--- config.mk ---
export PLATFORM = asap7
export DESIGN_NAME = stopwatch_display_scan
export DESIGN_NICKNAME = d
export VERILOG_FILES = /design/src/rtl/stopwatch_display_scan.sv
export SDC_FILE = /design/constraint.sdc
export NUM_CORES = 1
export LEC_CHECK = 0
export BUFFER_PORTS_ARGS = -buffer_cell BUFx2_ASAP7_75t_R
export CORE_ASPECT_RATIO = 0.8
export CORE_MARGIN = 1
export CORE_UTILIZATION = 30
export CORNER = TC
export DETAILED_ROUTE_END_ITERATION = 12
export GPL_ROUTABILITY_DRIVEN = 0
export GPL_TIMING_DRIVEN = 0
export SYNTH_ARGS = -nofsm -noshare
export SYNTH_HDL_FRONTEND = slang
export SYNTH_SLANG_ARGS = --single-unit
export TNS_END_PERCENT = 100
--- constraint.sdc ---
# times in ps, capacitances in fF
create_clock -name CLK -period 471 [get_ports CLK]
set_clock_uncertainty 20 [all_clocks]
set_input_delay 117.75 -clock CLK [delete_from_list [all_inputs] [get_ports CLK]]
set_output_delay 117.75 -clock CLK [all_outputs]
set_load 1 [all_outputs]
--- src/rtl/stopwatch_display_scan.sv ---
// Four-digit multiplexed 7-segment presenter for the stopwatch BCD counters.
// The displayed value only changes at frame boundaries; a snapshot register supports freeze/lap.
//
// state  | meaning
// S_IDLE | no snapshot request outstanding
// S_PEND | request seen, capture at next frame boundary
module stopwatch_display_scan #(
  parameter int CLK_DIV  = 50000,
  parameter bit BLANK_EN = 1'b1
) (
  input  logic        CLK,
  input  logic        RST,
  input  logic [15:0] DIGITS_IN,
  input  logic [3:0]  DP_MASK,
  input  logic        FREEZE,
  input  logic        SNAP_REQ,
  input  logic        BLANK_LZ,
  output logic        SNAP_ACK,
  output logic        FRAME,
  output logic [3:0]  AN,
  output logic [6:0]  SEG,
  output logic        DP
);

  localparam int PW = (CLK_DIV > 2) ? $clog2(CLK_DIV) : 1;
  localparam logic [PW-1:0] PRESC_LAST = PW'(CLK_DIV - 1);

  typedef enum logic [0:0] {
    S_IDLE = 1'b0,
    S_PEND = 1'b1
  } snap_state_t;

  snap_state_t r_state;
  snap_state_t w_state_nxt;

  logic [PW-1:0] r_presc;
  logic [1:0]    r_index;
  logic [15:0]   r_disp;
  logic [15:0]   r_snap;
  logic          r_frame;
  logic          r_ack;
  logic [3:0]    r_an;
  logic [6:0]    r_seg;
  logic          r_dp;

  logic          w_tick;
  logic          w_boundary;
  logic          w_capture;
  logic [3:0]    w_digit;
  logic          w_blank;
  logic [6:0]    w_seg_dec;

  function automatic logic [6:0] seg_decode(input logic [3:0] d);
    logic [6:0] s;
    case (d)
      4'd0:    s = 7'b1000000;
      4'd1:    s = 7'b1111001;
      4'd2:    s = 7'b0100100;
      4'd3:    s = 7'b0110000;
      4'd4:    s = 7'b0011001;
      4'd5:    s = 7'b0010010;
      4'd6:    s = 7'b0000010;
      4'd7:    s = 7'b1111000;
      4'd8:    s = 7'b0000000;
      4'd9:    s = 7'b0010000;
      default: s = 7'b0111111;
    endcase
    return s;
  endfunction

  assign w_tick     = (r_presc == PRESC_LAST);
  assign w_boundary = w_tick && (r_index == 2'd3);

  always_ff @(posedge CLK or negedge RST) begin
    if (!RST) begin
      r_presc <= '0;
      r_index <= 2'd0;
    end else begin
      r_presc <= w_tick ? '0 : r_presc + 1'b1;
      if (w_tick) r_index <= r_index + 2'd1;
    end
  end

  // Snapshot handshake: a request in the boundary cycle itself is captured immediately.
  always_comb begin
    w_state_nxt = r_state;
    w_capture   = 1'b0;
    case (r_state)
      S_IDLE: begin
        if (SNAP_REQ) begin
          if (w_boundary) w_capture   = 1'b1;
          else            w_state_nxt = S_PEND;
        end
      end
      S_PEND: begin
        if (w_boundary) begin
          w_capture   = 1'b1;
          w_state_nxt = S_IDLE;
        end
      end
      default: w_state_nxt = S_IDLE;
    endcase
  end

  always_ff @(posedge CLK or negedge RST) begin
    if (!RST) r_state <= S_IDLE;
    else      r_state <= w_state_nxt;
  end

  // DISP samples the old SNAP when both load together, so a new lap shows one frame later.
  always_ff @(posedge CLK or negedge RST) begin
    if (!RST) begin
      r_disp  <= 16'h0000;
      r_snap  <= 16'h0000;
      r_frame <= 1'b0;
      r_ack   <= 1'b0;
    end else begin
      r_frame <= w_boundary;
      r_ack   <= w_capture;
      if (w_boundary) r_disp <= FREEZE ? r_snap : DIGITS_IN;
      if (w_capture)  r_snap <= DIGITS_IN;
    end
  end

  always_comb begin
    w_digit = r_disp[3:0];
    case (r_index)
      2'd0: w_digit = r_disp[3:0];
      2'd1: w_digit = r_disp[7:4];
      2'd2: w_digit = r_disp[11:8];
      2'd3: w_digit = r_disp[15:12];
      default: w_digit = r_disp[3:0];
    endcase
  end

  always_comb begin
    w_blank = 1'b0;
    if (BLANK_EN && BLANK_LZ) begin
      if (r_index == 2'd3) w_blank = (r_disp[15:12] == 4'd0);
      if (r_index == 2'd2) w_blank = (r_disp[15:8] == 8'd0);
    end
  end

  assign w_seg_dec = seg_decode(w_digit);

  always_ff @(posedge CLK or negedge RST) begin
    if (!RST) begin
      r_an  <= 4'b1111;
      r_seg <= 7'b1111111;
      r_dp  <= 1'b1;
    end else begin
      r_an  <= ~(4'b0001 << r_index);
      r_seg <= w_blank ? 7'b1111111 : w_seg_dec;
      r_dp  <= ~DP_MASK[r_index];
    end
  end

  assign SNAP_ACK = r_ack;
  assign FRAME    = r_frame;
  assign AN       = r_an;
  assign SEG      = r_seg;
  assign DP       = r_dp;

endmodule

* Yosys cells after proc, flatten, opt, wreduce, memory -nomap -nowiden
Memories as Yosys holds them, arrays and structs flattened. Index checks and enable logic that the tools add are counted.
Storage, ports and cells: memories 1, bits of input ports 25, ROM bits 112, bits in registers 65, output and inout port bits 14, word-level logic and storage cells 41
Memory list:
- (no name shown) | words 16, width 7, read ports 1, clocked after Yosys merged registers in 0, write ports 0, line 55 | case (d)
Cells by class: shift operators 1, mux-type cells 15, reductions and logical operators 4, magnitude comparators 1, equal/unequal tests 4, $add $sub $neg 2, bitwise logic cells 3
Operators with widths (count):
- two-way mux 16 bit | 2
- adder 16 x 1 -> 16 bit, second input constant | 1
- equality test 16 bit, second input constant | 1
- case mux 4 bit (4 select lines) | 1
- logical NOT 8 bit | 1
- two-way mux 1 bit | 8
- two-way mux 7 bit | 1
- equality test 2 bit, second input constant | 2
- logical NOT 4 bit | 1
- NOT 4 bit | 1
- case mux 1 bit (2 select lines) | 2
- << shifter 1 x 2 -> 4 bit, first input constant | 1
- less-than comparator 2 x 3 -> 1 bit, second input constant | 1
- adder 2 x 1 -> 2 bit, second input constant | 1
- binary-select mux 1 bit (select 2 bit) | 1
- equality test 2 x 1 -> 1 bit, second input constant | 1
- logical NOT 2 bit | 1
- NOT 1 bit | 2
- logical AND 1 bit | 1

* Depth between registers and ports, before layout
depth after elaboration 5, depth in mapped cells 7

* Worst setup path after synthesis
OpenSTA, ideal clock, no wires.
path kind reg-to-reg, start point register r_presc[0], end point register r_snap[0], required time 432.2 ps, data arrival time 287.7 ps, stages on the path, launching flop included 8, clock period less this slack 326.5 ps, library setup time 18.8 ps, path slack 144.5 ps, path through DFFASRHQNx1 -> OR4x1 -> OR2x2 -> OR5x1 -> BUFx3 -> BUFx6f -> NAND2x1 -> OA21x2
On the way: longest elaborated chain between the ends 5
Ends and longest elaborated chain:
- start: declaration | line 36 | logic [PW-1:0] r_presc;
- start signal: assignment | line 79 | r_presc <= w_tick ? '0 : r_presc + 1'b1;
- equality test 16 bit * | line 71 | assign w_tick = (r_presc == PRESC_LAST);
- logical AND 1 bit * | line 72 | assign w_boundary = w_tick && (r_index == 2'd3);
- two-way mux 1 bit * | line 91, 96
- two-way mux 1 bit | line 90 | if (SNAP_REQ) begin
- case mux 1 bit (2 select lines) * | line 88 | case (r_state)
- end signal: assignment | line 114 | r_snap <= 16'h0000;
- end signal: assignment | line 121 | if (w_capture) r_snap <= DIGITS_IN;
- end: declaration | line 39 | logic [15:0] r_snap;
Mark *: on every way between the ends. The rest lies on a longest branch, timed or not. A chain may end at the register's enable or synchronous reset.

* Worst setup path in the final report
start point register r_presc[0], end point register r_snap[3]
Same word-level chain as after synthesis.

==> metrics.txt <==
run status=finished clean; Slowest-stage cell, CP=DFFASRHQNx1; Worst R2R Start=r_presc[0]; root buffer cell=BUFx4; Worst Path Arrival=385 ps; Worst slew margin=0.799; Slew Limit Fails=0; register area share after synthesis=0.517; fin nets=456; Antenna Cells=0; M3 Use GR=0.0838; critical path class=flop to flop; Leakage=between 0.04 and 0.05 µW; largest net degree at the start of global routing=66; clock buffer depth=2; Final Cycle Share=0.767; Worst R2R End=r_snap[3]; crit path setup slack, layout=110 ps; Die Height=~13 µm; H-tree level count=3; Worst-Margin Slew=approximately 64 ps; Clock Latency Late Sink=between 60 and 70 ps; crit path launch type=flop; Total GRT Usage=0.0510; Fmax=2770 MHz; DR vias=between 3000 and 4000; flop2flop setup slack=about 110 ps; hold buffers post-CTS=0; HPWL Detailed=between 600 and 700 µm; Peak VDD IR=around 1.3 mV; # resized after CTS=0; Initial Utilization=0.306; P&R area growth vs syn=22.3%; worst min path class=primary input to asynchronous set/reset pin; Worst EP required=between 400 and 500 ps; RSZ-0062 raised after global routing=no; crit path time final=361 ps; Worst-path clk slew=21 ps; die width=roughly 16 µm; critical path cell sequence=OR4x1, OR2x2, OR5x1, BUFx3, BUFx6f, NAND2x1, OA21x2; Top delay family on crit path=simple AND/OR/NAND/NOR gates; GRT busiest layer=M2; Worst Setup End Kind=flop; WL final=855 µm; CP Max Fanout=10; WL per Instance=1.65 µm; layout cell share with drive strength beyond 1=0.372; TritonCTS clock tree=done; syn avg cell area=approximately 0.15 µm²; core area=155 µm²; Mapped Area=between 40 and 50 µm²; Max stage delay on crit path=78 ps; GRT overflow=0; Via density=5.95; post-synth cell types=25; most frequent cells in the layout=DFFASRHQNx1, TIEHIx1, NAND2x1; DRC errors left=0; CTS Buf Count=9; global-route wire length before repair=1.42 mm; die area=approximately 210 µm²; synthesized flop and latch total=65; Routed Antenna Nets=0; Power Total=271 µW; placed cells=500; fin cells=518; initial DRC count=41; pre-CTS setup slack=116 ps; M2 usage=0.132; R2R depth=7; GR M4 Demand/Resource=0.0221; Post-CTS Repair Setup Buffers=0; DRT Pass-1 Iters=3; row cnt=41; number of global-route vias before repair=2859; Port Buffers=38; setup total negative slack=0 ps; Ys Warns=1; worst path buffer plus inverter count=2; Final setup viols=0; Cells after Synth=316; worst hold slack=33.6 ps; PwrDens=4650 nW/µm²; clock sinks=65; Boundary Pins=39; MaxCap Viol Count=0; final hold violations=0
[where the power goes]
group | internal, µW | leakage (µW) | switching (µW) | total [µW]
clock network | 78.9 | 0.00261 | 55.9 | 135
registers | 109 | 0.0106 | 1.85 | 111
logic | 11.0 | 0.0337 | 13.4 | 24.5
total | 199 | 0.0469 | 71.2 | 271
[registers in the layout, summed over array words and instances (netlist names)]
signal	count
r_state	1
AN	4
SEG	7
SNAP_ACK	1
DP	1
r_snap	16
r_index	2
FRAME	1
r_presc	16
r_disp	16
[synth_stat cells]
cell type,n,area (µm²)
AND2x2,8,0.700
AND3x1,4,0.350
AND4x1,5,0.510
AO21x1,10,0.875
AO21x2,1,0.102
AO221x1,1,0.146
AOI21x1,1,0.117
BUFx2,7,0.510
BUFx3,4,0.350
BUFx6f,3,0.437
DFFASRHQNx1,65,24.6
INVx1,35,1.53
MAJx2,1,0.131
NAND2x1,59,5.16
NOR2x1,6,0.525
OA211x2,9,1.05
OA21x2,51,5.21
OAI21x1,7,0.816
OR2x2,10,0.875
OR3x1,3,0.262
OR4x1,11,1.12
OR5x1,2,0.233
TIEHIx1,1,0.0437
XNOR2x2,5,0.802
XOR2x2,7,1.12
[cells by family after synthesis]
| kind of cell | after synthesis | share of synthesized area |
|---|---|---|
| flops | 65 | 0.517 |
| simple gates | 108 | 0.205 |
| other cells | 1 | 0.000919 |
| fa+ha+maj | 1 | 0.00276 |
| buf+inv | 49 | 0.0594 |
| compound gates | 80 | 0.175 |
| xor+xnor | 12 | 0.0404 |
[area by class of cell]
| class | count | area (µm²) |
|---|---|---|
| multi-input cells | 201 | 20.1 |
| tie cells | 65 | 2.84 |
| well taps | 82 | 2.39 |
| fillers | 758 | 97.2 |
| flip-flops and latches | 65 | 24.6 |
| clock buffers | 16 | 2.03 |
| repair buffers | 40 | 3.41 |
| inverters | 35 | 1.53 |
| plain buffers | 14 | 1.30 |
[how the worst max path moves through the flow]
stage	to	from	slack, ps	depth (start not counted)
4_1_cts	r_snap[3]	r_presc[0]	110	7
5_1_grt	r_snap[3]	r_presc[0]	99	7
2_1_floorplan	r_snap[0]	r_presc[0]	145	7
6_report	r_snap[3]	r_presc[0]	110	7
3_5_place_dp	r_snap[3]	r_presc[0]	116	7
3_3_place_gp	r_snap[2]	r_presc[0]	116	7
[through the flow]
| stage | util | cell area [µm²] |
|---|---|---|
| after floorplan | - | 50.4 |
| after global placement | 0.358 | 55.6 |
| after detailed placement | 0.358 | 55.6 |
| after CTS | 0.371 | 57.6 |
| after global routing | 0.375 | 58.2 |
| final | 0.375 | 58.2 |
[metal layers]
metal / vias to the layer above / routed length (µm) / part of all wire
M5: 0 / 19 / 0.022
M1: 1203 / - / -
M2: 1722 / 400 / 0.47
M4: 18 / 77 / 0.090
M6: 0 / 0 / 0
M7: - / 0 / 0
M3: 137 / 357 / 0.42
No activity file was read; power rests on OpenSTA's default activity.
